--- config.mk ---
export PLATFORM = ihp-sg13g2
export DESIGN_NAME = demux1_2_reg
export DESIGN_NICKNAME = d
export VERILOG_FILES = /design/src/rtl/demux1_2_reg_pkg.sv /design/src/rtl/demux1_2_reg_counter.sv /design/src/rtl/demux1_2_reg.sv
export SDC_FILE = /design/constraint.sdc
export NUM_CORES = 1
export LEC_CHECK = 0
export BUFFER_PORTS_ARGS = -buffer_cell sg13g2_buf_2
export CAP_MARGIN = 15
export CORE_MARGIN = 20
export CORE_UTILIZATION = 48
export DETAILED_ROUTE_END_ITERATION = 8
export PLACE_DENSITY = 0.77
export RECOVER_POWER = 50
export SYNTH_ARGS = -nofsm -noshare
export SYNTH_HDL_FRONTEND = slang
export SYNTH_SLANG_ARGS = --single-unit
export TNS_END_PERCENT = 10
--- constraint.sdc ---
create_clock -name clk -period 1.3 [get_ports clk]
set_input_delay 0.13 -clock clk [delete_from_list [all_inputs] [get_ports clk]]
set_output_delay 0.13 -clock clk [all_outputs]
set_load 0.02 [all_outputs]
--- src/rtl/demux1_2_reg_pkg.sv ---
// demux1_2_reg_pkg: shared port selectors, default widths and holding-stage states
package demux1_2_reg_pkg;
  localparam logic SEL_P1 = 1'b0;
  localparam logic SEL_P2 = 1'b1;
  localparam int N_DEF = 32;
  localparam int CNT_W_DEF = 16;
  typedef enum logic {EMPTY, FULL} state_t;
endpackage

--- src/rtl/demux1_2_reg_counter.sv ---
// xfer_counter: wrapping transfer counter, cleared by synchronous reset
module xfer_counter #(
  parameter int CNT_W = 16
) (
  input  logic             clk,
  input  logic             rst,
  input  logic             inc,
  output logic [CNT_W-1:0] cnt
);
  logic [CNT_W-1:0] cnt_q;
  always_ff @(posedge clk) cnt_q <= rst ? '0 : cnt_q + CNT_W'(inc);
  assign cnt = cnt_q;
endmodule

--- src/rtl/demux1_2_reg.sv ---
// demux1_2_reg: registered 1-to-2 valid/ready demultiplexer with per-port transfer counters
module demux1_2_reg
  import demux1_2_reg_pkg::*;
#(
  parameter int n     = N_DEF,
  parameter int CNT_W = CNT_W_DEF
) (
  input  logic             clk,
  input  logic             rst,
  input  logic [n-1:0]     di,
  input  logic             sel,
  input  logic             di_valid,
  output logic             di_ready,
  output logic [n-1:0]     do1,
  output logic             do1_valid,
  input  logic             do1_ready,
  output logic [n-1:0]     do2,
  output logic             do2_valid,
  input  logic             do2_ready,
  output logic [CNT_W-1:0] cnt1,
  output logic [CNT_W-1:0] cnt2
);
  state_t state_q, state_d;
  logic [n-1:0] data_q, data_d;
  logic sel_q, sel_d;
  logic out_take, in_take;
  assign out_take = (state_q == FULL) && (sel_q == SEL_P2 ? do2_ready : do1_ready);
  assign di_ready = (state_q == EMPTY) || out_take;
  assign in_take  = di_valid && di_ready;
  always_comb begin
    state_d = in_take ? FULL : out_take ? EMPTY : state_q;
    data_d  = in_take ? di : data_q;
    sel_d   = in_take ? sel : sel_q;
  end
  always_ff @(posedge clk) begin
    if (rst) begin
      state_q <= EMPTY;
      data_q  <= '0;
      sel_q   <= SEL_P1;
    end else begin
      state_q <= state_d;
      data_q  <= data_d;
      sel_q   <= sel_d;
    end
  end
  assign do1       = data_q;
  assign do2       = data_q;
  assign do1_valid = (state_q == FULL) && (sel_q == SEL_P1);
  assign do2_valid = (state_q == FULL) && (sel_q == SEL_P2);
  xfer_counter #(.CNT_W(CNT_W)) u_cnt1 (
    .clk(clk), .rst(rst), .inc(do1_valid && do1_ready), .cnt(cnt1)
  );
  xfer_counter #(.CNT_W(CNT_W)) u_cnt2 (
    .clk(clk), .rst(rst), .inc(do2_valid && do2_ready), .cnt(cnt2)
  );
endmodule

==> results of run 1 <==
[worst min-delay path by stage]
stage	end	slack (ns)
finish	do1[6]$_SDFFE_PP0P_	0.06
CTS	do1[1]$_SDFFE_PP0P_	0.04
global placement	state_q$_SDFFE_PP0P_	0.31
global route	do1[27]$_SDFFE_PP0P_	0.03
floorplan	state_q$_SDFFE_PP0P_	0.23
detailed placement	state_q$_SDFFE_PP0P_	0.31
[power groups by stage]
stage,Combinational [mW],Sequential [mW],Clock (mW)
after global routing,0.439,2.87,1.67
after CTS,0.432,2.86,1.59
after global placement,0.423,2.89,0
after floorplan,0.266,2.91,0
final,0.406,2.86,1.55
after detailed placement,0.429,2.89,0
[metrics by stage]
| step | cell area, um2 | util | setup WS (ns) |
|---|---|---|---|
| 2_1_floorplan | 6679 | - | 0.1841 |
| 3_3_place_gp | 7640 | 0.6153 | 0.1352 |
| 3_5_place_dp | 7640 | 0.6153 | 0.09685 |
| 4_1_cts | 8125 | 0.6543 | 0.09399 |
| 5_1_grt | 7982 | 0.6428 | 0.02002 |
| 6_report | 7982 | 0.6428 | 0.09271 |
[routing by layer]
layer / track usage / up-vias / part of all wire
Metal3: 0.1140 / 30 / 0.44
Metal4: 0 / 0 / 0.012
Metal1: - / 1466 / -
Metal5: 0 / - / 0
Metal2: 0.1863 / 1097 / 0.55
[critical path, stage by stage (launching register included)]
cell,delay (ns)
sg13g2_dfrbpq_1,0.23
sg13g2_nor2b_2,0.15
sg13g2_buf_1,0.12
sg13g2_nand4_1,0.22
sg13g2_nor3_1,0.18
sg13g2_mux2_1,0.19
[cell families after synthesis]
| group | after synthesis |
|---|---|
| and+or+nand+nor | 129 |
| DFF | 66 |
| xor gates and xnor gates | 16 |
| AOI/OAI and AO/OA | 14 |
| buffers and inverters | 56 |
| muxes | 44 |
| other | 1 |
[final cells by class]
cell class / instances / area [um2] / area share
clock buffer: 17 / 391.9 / 0.04910
clock inverter: 14 / 76.20 / 0.009548
inverter: 9 / 48.99 / 0.006138
multi-input combinational: 203 / 2400 / 0.3007
sequential: 66 / 3233 / 0.4051
tie: 66 / 479.0 / 0.06001
timing repair buffer: 164 / 1352 / 0.1694
[flip-flops by register name, summed over array words and instances, names as in the netlist]
signal,cells
u_cnt1.cnt,16
do1,32
u_cnt2.cnt,16
sel_q,1
state_q,1
[placed cells by master, fill, tap and decap left out, drive strengths merged]
cell	instances
a21oi	7
and2	3
and4	7
buf	180
dfrbpq	66
dlygate4sd3	1
inv	23
mux2	44
nand2	13
nand2b	1
nand3	2
nand4	12
nor2	28
nor2b	43
nor3	8
nor4	6
o21ai	7
or3	6
tiehi	66
xnor2	10
xor2	6
[repair_timing]
action / 4_1_cts / 5_1_grt
endpoints found under the hold margin: 1 / 0
setup endpoints to repair: 0 / 0
hold buffers: 1 / 0
==> results.md, run 1 <==
| Item | Value |
|---|---|
| Run status | finished, violations left |
| Violated checks | fanout limit |
| Final period util | 0.9287 |
| Maximum Capacitance Violations | 0 |
| Highest achievable clock rate | 828.3 MHz |
| Cells after synthesis | 326 |
| WHS | 0.06150 ns |
| Switching fraction of total power | 0.1730 |
| Post-cts resize count | 0 |
| Leakage component of the power | 308.1 nW |
| Metal4 routed wirelength | 150 um |
| Top cells by instance count after synthesis | sg13g2_dfrbpq_1, sg13g2_mux2_1, sg13g2_nor2b_1, sg13g2_buf_1, sg13g2_nor2_1 |
| Total count of hold-check failures in the final report | 0 |
| Count of nets left with antenna violations after detail routing | 0 |
| Fill cell total of the finished layout | 706 |
| Clock transition time at the flip-flop clock pins of the worst setup and hold paths | 0.03 ns |
| Global-route wire length before repair | 19060 um |
| Largest area contributor in the synthesized netlist | sg13g2_dfrbpq_1 |
| Comb power frac | 0.084 |
| Switching power | 0.8328 mW |
| # nets final | 565 |
| Number of antenna violations at the first check in global routing | 0 |
| P_int | 3.980 mW |
| Portion of total power attributed to the clock network | 0.322 |
| Xor and xnor area share after synthesis | 0.03742 |
| Placeable Area | 0.01242 mm2 |
| Critical Path Start | state_q$_SDFFE_PP0P_ |
| Port Buf Inserts | 136 |
| # DRC | 0 |
| Portion of total power attributed to sequential cells | 0.594 |
| Hold path startpoint | di[6] |
| Ratio of routed vias to standard cells | 4.811 |
| Wire length on Metal2 | 6924 um |
| Number of cells traversed by the worst register-to-register path | 5 |
| Overflow left after global routing | 0 |
| DRC violation total after the first TritonRoute iteration | 131 |
| Startpoint types | flip-flop |
| Period minus WS final | 1.207 ns |
| Share of the synthesized area in the top cell type | 0.5209 |
| First-pass detailed-route iteration total | 4 |
| Slew Limit Headroom | 0.8823 |
| Ratio of total power to cell area | 603.0 mW/mm2 |
| Main combinational cell family by area after synthesis | simple AND/OR/NAND/NOR gates |
| CTS H-tree lvls | 4 |
| Effective utilization at floorplan | 0.4999 |
| Distinct cells, synth | 27 |
| Detailed-route via count | 2593 |
| Vias in the first global route | 2828 |
| Required time at the worst-slack endpoint | 1.51 ns |
| Max clock buf depth | 2 |
| Endpoint class of the critical path | flip-flop |
| Ant. Diodes | 0 |
| Yosys warning count | 1 |
| Mean area per synthesized cell | 19.04 um2 |
| CTS tree | done |
| Wirelength per Cell | 23.25 um |
| Max-fanout violation count | 1 |
| Critical path arrival | 1.41 ns |
| RePlAce Congestion | 0.5923 |
| Number of buffers inserted to repair setup after CTS | 0 |
| Worst setup path category | reg2reg |
| Maximum vdd ir drop | 10.79 mV |
| Fraction of synthesized area in multiplexers | 0.1286 |
| Total placed cells including tap cells | 507 |
| Total power consumption of the routed design | 4.813 mW |
| Most area-consuming cells after synthesis | sg13g2_dfrbpq_1, sg13g2_mux2_1, sg13g2_nor2b_1, sg13g2_buf_1, sg13g2_nor2_1 |
| Share of the yosys chip area belonging to registers | 0.5209 |
| DIE HEIGHT | 153.7 um |
| Number of buffers inserted during clock tree synthesis | 17 |
| Endpoint of the lowest-slack register-to-register path | u_cnt1.cnt[15]$_SDFF_PP0_ |
| HPWL after detailed placement | 10360 um |
| Fraction of layout cells with a size suffix above 1 | 0.1651 |
| Root Driver | sg13g2_buf_4 |
| Leading cell type by number of instances after synthesis | sg13g2_dfrbpq_1 |
| Critical-path maximum fanout | 6 |
| Synthesis-to-layout area growth | 28.59% |
| Cell depth of the worst hold path | 3 |
| Worst reg2reg setup slack | 0.09 ns |
| Main flop type after synthesis | sg13g2_dfrbpq_1 |
| Metal3 layer wire length in the routed design | 5457 um |
| Largest net degree at the start of global routing | 17 |
| Post-synth design cell area | 0.006207 mm2 |
| Total Routed Length | 12530 um |
| Final-layout setup total negative slack | 0 ns |
| Final Slew Violations | 0 |
| Post-route clock skew | 0.003435 ns |
| Complex-gate fraction of the synthesized area | 0.02046 |
| Number of clock sinks seen by CTS | 66 |
| Worst Hold Class | in2reg |
| Number of well-tap cells placed | 0 |
| Number of primary I/O pins | 137 |
| Critical Path End | u_cnt1.cnt[15]$_SDFF_PP0_ |
| Horizontal die dimension | 153.7 um |
| Count of endpoints failing setup in the final report | 0 |
| Full die area | 0.02363 mm2 |
| Start of the worst register-to-register path | state_q$_SDFFE_PP0P_ |
| Layout Cells excl Fill | 539 |
| Simple-gate area share of the yosys netlist | 0.2002 |
| Worst Max-Slew Pin Slew | 0.2951 ns |
| Overall track demand over capacity in global routing | 0.07292 |
| Row count | 29 |
| Flop and latch count out of synthesis | 66 |
| Setup repair after global routing missed its margin | false |
| Worst skew pair latency | 0.33 ns |
No activity file was read; power rests on OpenSTA's default activity.
==> run 2, diff against run 1 <==
CORE_UTILIZATION = 51   (was 48)
CTS_CLUSTER_DIAMETER = 120   (was not set)
PLACE_DENSITY = 0.81   (was 0.77)
==> run 2 against run 1 <==
The flow still finishes with violations (fanout limit). Flip-flop and latch count unchanged. Setup slack better by 0.0019 ns. Global-route usage up 0.39 points. Critical path depth up 1. Largest cell class unchanged. Clock power about the same. Hold slack worse by 0.0074 ns. Register-to-register slack about the same. Clock skew about the same. Final cell count down 0.56%. Combinational power down 1%. Sequential share of layout area up 0.074 points. Total power down 0.18%.
==> results.md, run 2 (synthesized netlist as in run 1, its figures left out) <==
| Item | Value |
|---|---|
| Run status | finished, violations left |
| Violated checks | fanout limit |
| Root Driver | sg13g2_buf_4 |
| Total power consumption of the routed design | 4.805 mW |
| Worst setup path category | reg2reg |
| Highest achievable clock rate | 829.6 MHz |
| Worst Max-Slew Pin Slew | 0.3072 ns |
| Synthesis-to-layout area growth | 28.35% |
| Slew Limit Headroom | 0.8775 |
| Maximum vdd ir drop | 9.480 mV |
| Critical-path maximum fanout | 8 |
| Max-fanout violation count | 1 |
| Worst reg2reg setup slack | 0.09 ns |
| Ant. Diodes | 0 |
| Global-route wire length before repair | 18840 um |
| Top library cells by usage in the layout, fill and taps aside | sg13g2_buf_1, sg13g2_dfrbpq_1, sg13g2_tiehi, sg13g2_buf_2, sg13g2_mux2_1 |
| Final period util | 0.9272 |
| Number of primary I/O pins | 137 |
| Placeable Area | 0.01163 mm2 |
| # DRC | 0 |
| Final Slew Violations | 0 |
| DRC violation total after the first TritonRoute iteration | 147 |
| Overflow left after global routing | 0 |
| # nets final | 562 |
| Endpoint class of the critical path | flip-flop |
| Cell depth of the worst hold path | 3 |
| Total Routed Length | 12390 um |
| Final-layout setup total negative slack | 0 ns |
| Worst skew pair latency | 0.33 ns |
| Count of endpoints failing setup in the final report | 0 |
| RePlAce Congestion | 0.6107 |
| Number of buffers inserted to repair setup after CTS | 0 |
| Horizontal die dimension | 150.3 um |
| Number of well-tap cells placed | 0 |
| Layout Cells excl Fill | 536 |
| Leakage component of the power | 269.7 nW |
| Hold worst-path end | do1[28]$_SDFFE_PP0P_ |
| Worst slack after detailed placement | 0.02742 ns |
| Hold path startpoint | di[28] |
| Fraction of layout cells with a size suffix above 1 | 0.1642 |
| Post-route clock skew | 0.003576 ns |
| Required time at the worst-slack endpoint | 1.50 ns |
| Number of clock sinks seen by CTS | 66 |
| Ratio of routed vias to standard cells | 4.808 |
| Slowest stage cell, crit path | sg13g2_dfrbpq_1 |
| Startpoint types | flip-flop |
| Start of the worst register-to-register path | state_q$_SDFFE_PP0P_ |
| Clock transition time at the flip-flop clock pins of the worst setup and hold paths | 0.03 ns |
| Total placed cells including tap cells | 504 |
| Worst Hold Class | in2reg |
| Vias in the first global route | 2788 |
| Port Buf Inserts | 136 |
| Buffers & Inverters on Critical Path | 2 |
| Overall track demand over capacity in global routing | 0.07687 |
| Number of cells traversed by the worst register-to-register path | 6 |
| CTS H-tree lvls | 4 |
| HPWL after detailed placement | 10180 um |
| Leading cell type in the layout, fill and taps excluded | sg13g2_buf_1 |
| Largest net degree at the start of global routing | 17 |
| First-pass detailed-route iteration total | 4 |
| Critical path's top delay family | simple AND/OR/NAND/NOR gates |
| Total count of hold-check failures in the final report | 0 |
| End-of-flow core utilization | 0.6848 |
| Slowest cell delay on critical path | 0.23 ns |
| Count of nets left with antenna violations after detail routing | 0 |
| Ratio of total power to cell area | 603.1 mW/mm2 |
| Maximum Capacitance Violations | 0 |
| DIE HEIGHT | 150.3 um |
| Row count | 28 |
| Detailed-route via count | 2577 |
| Period minus WS final | 1.205 ns |
| Max reg flops | 32 |
| CTS tree | done |
| Wirelength per Cell | 23.11 um |
| Most common cell on crit path | sg13g2_buf_2 |
| Max clock buf depth | 2 |
| Final Worst Setup Slack | 0.09464 ns |
| Number of buffers inserted during clock tree synthesis | 17 |
| Critical path arrival | 1.40 ns |
| Effective utilization at floorplan | 0.5335 |
| Worst-path cell chain | nor2b_2 -> nand4_1 -> buf_2 -> buf_2 -> or3_1 -> a21oi_1 |
| Full die area | 0.02260 mm2 |
| Endpoint of the lowest-slack register-to-register path | u_cnt1.cnt[3]$_SDFF_PP0_ |
| Number of antenna violations at the first check in global routing | 0 |
| Setup repair after global routing missed its margin | true |
run 2: cell count changes in the layout (fill, tap and decap cells not counted):
cell,change
sg13g2_buf_8,+1
sg13g2_buf_1,-2
sg13g2_buf_2,-1
sg13g2_buf_4,-1
run 2: layer usage:
metal / wire length, um / track usage / vias up
Metal4: 76 / 0.0004155 / 2
Metal2: 7038 / 0.1995 / 1088
Metal5: 13 / 0 / -
Metal1: - / - / 1459
Metal3: 5259 / 0.1174 / 28
run 2: worst register-to-register path: cells and delay by family (launching register included):
kind	cells	stage delay [ns]
DFF	1	0.23
and+or+nand+nor	3	0.48
buffers and inverters	2	0.29
AOI/OAI and AO/OA	1	0.09
run 2: worst max-delay path by stage:
| stage | start | to | cells after the start | slack, ns |
|---|---|---|---|---|
| floorplan | state_q$_SDFFE_PP0P_ | u_cnt1.cnt[8]$_SDFF_PP0_ | 6 | 0.18 |
| global placement | sel_q$_SDFFE_PP0P_ | do1[28]$_SDFFE_PP0P_ | 6 | 0.06 |
| detailed placement | sel_q$_SDFFE_PP0P_ | do1[30]$_SDFFE_PP0P_ | 6 | 0.03 |
| CTS | sel_q$_SDFFE_PP0P_ | do1[30]$_SDFFE_PP0P_ | 6 | 0.01 |
| global route | state_q$_SDFFE_PP0P_ | u_cnt1.cnt[3]$_SDFF_PP0_ | 6 | -0.0004 |
| finish | state_q$_SDFFE_PP0P_ | u_cnt1.cnt[3]$_SDFF_PP0_ | 6 | 0.09 |
run 2: what timing repair did:
| action | in CTS | in global routing |
|---|---|---|
| setup endpoints to repair | 0 | 16 |
| resized for setup | 0 | 3 |
| hold endpoints to repair | 1 | 0 |
| hold buffers | 1 | 0 |
run 2: final cells by class:
| class | count | area [um2] |
|---|---|---|
| Inverter | 9 | 48.99 |
| Clock inverter | 14 | 76.20 |
| Clock buffer | 17 | 391.9 |
| Timing Repair Buffer | 161 | 1337 |
| Fill cell | 593 | 3667 |
| Tie cell | 66 | 479.0 |
| Sequential cell | 66 | 3233 |
| Multi-Input combinational cell | 203 | 2400 |
run 2: metrics by stage:
stage	hold slack (ns)	cell area [um2]
global placement	0.3110	7620
detailed placement	0.3134	7620
global route	0.02790	7967
finish	0.05413	7967
CTS	0.04336	8105
floorplan	0.2333	6679
run 2: power breakdown:
group / switching, mW / internal (mW)
combinational: 0.206 / 0.195
clock: 0.585 / 0.958
sequential: 0.0322 / 2.83
total: 0.824 / 3.98
==> run 3, diff against run 2 <==
ABC_AREA = 1   (was not set)
CORE_ASPECT_RATIO = 0.8   (was not set)
CORE_UTILIZATION = 49   (was 51)
==> run 3 against run 2 <==
The flow finishes with violations (fanout limit, setup timing). Critical path type unchanged. Register-to-register slack lost 0.40 ns. Flip-flop and latch count is the same. Combinational power grew 27%. Largest power group unchanged.
==> results.md, run 3 <==
| Item | Value |
|---|---|
| Period minus WS final | 1.610 ns |
| Violated checks | fanout limit, setup timing |
| Most area-consuming cells after synthesis | sg13g2_dfrbpq_1, sg13g2_inv_1, sg13g2_buf_1, sg13g2_a21oi_1, sg13g2_o21ai_1 |
| Ratio of routed vias to standard cells | 4.853 |
| Leading cell type in the layout, fill and taps excluded | sg13g2_buf_2 |
| RePlAce Congestion | 0.5599 |
| Number of primary I/O pins | 137 |
| Effective utilization at floorplan | 0.5122 |
| Final-layout setup total negative slack | -2.766 ns |
| Highest achievable clock rate | 621.0 MHz |
| Ant. Diodes | 0 |
| Detailed-route via count | 3004 |
| Horizontal die dimension | 158.1 um |
| Full die area | 0.02125 mm2 |
| Required time at the worst-slack endpoint | 1.52 ns |
| Overflow left after global routing | 0 |
| First-pass detailed-route iteration total | 4 |
| Critical-path maximum fanout | 4 |
| Number of buffers inserted during clock tree synthesis | 17 |
| Total count of hold-check failures in the final report | 0 |
| Final Slew Violations | 0 |
| Final period util | 1.239 |
| Hold path startpoint | di[24] |
| Fraction of layout cells with a size suffix above 1 | 0.2908 |
| Root Driver | sg13g2_buf_4 |
| Yosys warning count | 1 |
| End-of-flow core utilization | 0.7624 |
| Maximum vdd ir drop | 6.921 mV |
| Slew Limit Headroom | 0.9054 |
| Hold worst-path end | do1[24]$_SDFFE_PP0P_ |
| Startpoint types | flip-flop |
| Wirelength per Cell | 22.19 um |
| Max clock buf depth | 2 |
| Global Route Metal4 Usage | 0.002385 |
| Worst setup path category | reg2reg |
| Clock transition time at the flip-flop clock pins of the worst setup and hold paths | 0.03 ns |
| Global routing's busiest layer | Metal2 |
| Port Buf Inserts | 136 |
| Largest area contributor in the synthesized netlist | sg13g2_dfrbpq_1 |
| # DRC | 0 |
| Total Routed Length | 13730 um |
| Maximum Capacitance Violations | 0 |
| Flop and latch count out of synthesis | 66 |
| Post-route clock skew | 0.003311 ns |
| Synthesis-to-layout area growth | 48.84% |
| Leading cell type by number of instances after synthesis | sg13g2_dfrbpq_1 |
| Count of nets left with antenna violations after detail routing | 0 |
| Worst skew pair latency | 0.33 ns |
| DIE HEIGHT | 134.5 um |
| Worst Max-Slew Pin Slew | 0.2372 ns |
| Cells after synthesis | 348 |
| Top cells by instance count after synthesis | sg13g2_dfrbpq_1, sg13g2_inv_1, sg13g2_buf_1, sg13g2_nor2_1, sg13g2_a21oi_1 |
| Row count | 24 |
| WHS | 0.004957 ns |
| Vias in the first global route | 2933 |
| Worst reg2reg setup slack | -0.31 ns |
| Placeable Area | 0.01067 mm2 |
| Global routing Metal2 resource utilization | 0.2313 |
| Leakage component of the power | 217.6 nW |
| Max reg flops | 32 |
| Share of the yosys chip area belonging to registers | 0.5916 |
| Count of endpoints failing setup in the final report | 14 |
| Top library cells by usage in the layout, fill and taps aside | sg13g2_buf_2, sg13g2_inv_1, sg13g2_tiehi, sg13g2_dfrbpq_1, sg13g2_buf_1 |
| # nets final | 645 |
| Ratio of total power to cell area | 612.9 mW/mm2 |
| Endpoint class of the critical path | flip-flop |
| Number of clock sinks seen by CTS | 66 |
| Max-fanout violation count | 1 |
| Setup repair after global routing missed its margin | true |
| Run status | finished, violations left |
| Critical path arrival | 1.83 ns |
| Number of cells traversed by the worst register-to-register path | 13 |
| Distinct cells, synth | 17 |
| Endpoint of the lowest-slack register-to-register path | u_cnt1.cnt[15]$_SDFF_PP0_ |
| Start of the worst register-to-register path | sel_q$_SDFFE_PP0P_ |
| Global-route wire length before repair | 20130 um |
| Number of well-tap cells placed | 0 |
| Number of antenna violations at the first check in global routing | 0 |
| Fraction of Metal3 tracks used by global routing | 0.1271 |
| Share of the synthesized area in the top cell type | 0.5916 |
| CTS tree | done |
| Mean area per synthesized cell | 15.70 um2 |
| Worst Hold Class | in2reg |
| Cell depth of the worst hold path | 3 |
| Final Worst Setup Slack | -0.3102 ns |
| Main flop type after synthesis | sg13g2_dfrbpq_1 |
| HPWL after detailed placement | 10490 um |
| DRC violation total after the first TritonRoute iteration | 177 |
| Post-synth design cell area | 0.005465 mm2 |
| Overall track demand over capacity in global routing | 0.08721 |
| Largest net degree at the start of global routing | 17 |
| CTS H-tree lvls | 4 |
| Critical Path Start | sel_q$_SDFFE_PP0P_ |
-- run 3: changes by cell type in the layout (fill, tap and decap cells not counted), sizes merged, moves of 7 or more --
cell         delta
nor2b          -40
a21oi          +29
mux2           -44
nand4          -12
nand3           +9
o21ai          +27
inv            +55
nor2            +9
and4            -7
dlygate4sd3    +15
nor3           +29
xnor2          -10
buf            +45
-- run 3: power by group --
| group | switching [mW] | internal [mW] |
|---|---|---|
| registers | 0.0475 | 2.86 |
| logic | 0.305 | 0.206 |
| clock network | 0.607 | 0.959 |
| total | 0.960 | 4.03 |
-- run 3: final cells by class --
cell class | instances | area (um2)
Multi-Input combinational cell | 171 | 1555
Fill cell | 461 | 2535
Clock buffer | 17 | 391.9
Clock inverter | 14 | 76.20
Timing Repair Buffer | 221 | 2039
Inverter | 64 | 355.6
Sequential cell | 66 | 3237
Tie cell | 66 | 479.0
-- run 3: what timing repair did --
action	CTS	global route
setup endpoints to repair	13	20
resized for setup	4	6
setup buffers	12	3
hold endpoints to repair	13	3
hold buffers	13	3
pin swaps	5	5
-- run 3: worst max path at each step --
stage | endpoint | slack [ns] | cells after the start
3_5_place_dp | u_cnt1.cnt[13]$_SDFF_PP0_ | -0.32 | 12
4_1_cts | u_cnt1.cnt[15]$_SDFF_PP0_ | -0.28 | 12
6_report | u_cnt1.cnt[15]$_SDFF_PP0_ | -0.31 | 13
5_1_grt | u_cnt1.cnt[15]$_SDFF_PP0_ | -0.44 | 13
2_1_floorplan | u_cnt1.cnt[15]$_SDFF_PP0_ | -0.29 | 12
3_3_place_gp | u_cnt1.cnt[15]$_SDFF_PP0_ | -0.23 | 12
-- run 3: worst max-delay path, stage by stage (launching register included) --
cell	delay [ns]
sg13g2_dfrbpq_2	0.21
sg13g2_inv_4	0.03
sg13g2_nand3_1	0.10
sg13g2_nor3_2	0.10
sg13g2_buf_1	0.10
sg13g2_nand3_1	0.11
sg13g2_nor3_2	0.10
sg13g2_nand3_1	0.12
sg13g2_nor3_2	0.10
sg13g2_nand3_1	0.12
sg13g2_nor3_2	0.18
sg13g2_nand2_2	0.10
sg13g2_nand2b_2	0.04
sg13g2_nor2b_2	0.09
-- run 3: metrics by stage --
| stage | std cells | total power [mW] | worst slack [ns] | cell area (um2) |
|---|---|---|---|---|
| global placement | 557 | 3.382 | -0.2261 | 7267 |
| finish | 619 | 4.985 | -0.3102 | 8134 |
| CTS | 613 | 4.983 | -0.2836 | 8045 |
| global route | 619 | 5.144 | -0.4448 | 8134 |
| detailed placement | 557 | 3.400 | -0.3165 | 7267 |
| floorplan | 413 | 3.180 | -0.2941 | 5937 |
-- run 3: cell families (layout without fill, tap and decap cells) --
| group | after synthesis | after routing | share of synthesized area |
|---|---|---|---|
| buffers and inverters | 110 | 316 | 0.1258 |
| other | 1 | 66 | 0.001328 |
| AO/OA/AOI/OAI | 70 | 70 | 0.1162 |
| flip-flops | 66 | 66 | 0.5916 |
| AND/OR/NAND/NOR | 101 | 101 | 0.1650 |
-- run 3: routing by layer --
metal / routed length, um / vias up
Metal5: 0 / -
Metal2: 7782 / 1331
Metal3: 5575 / 69
Metal4: 377 / 0
Metal1: - / 1604
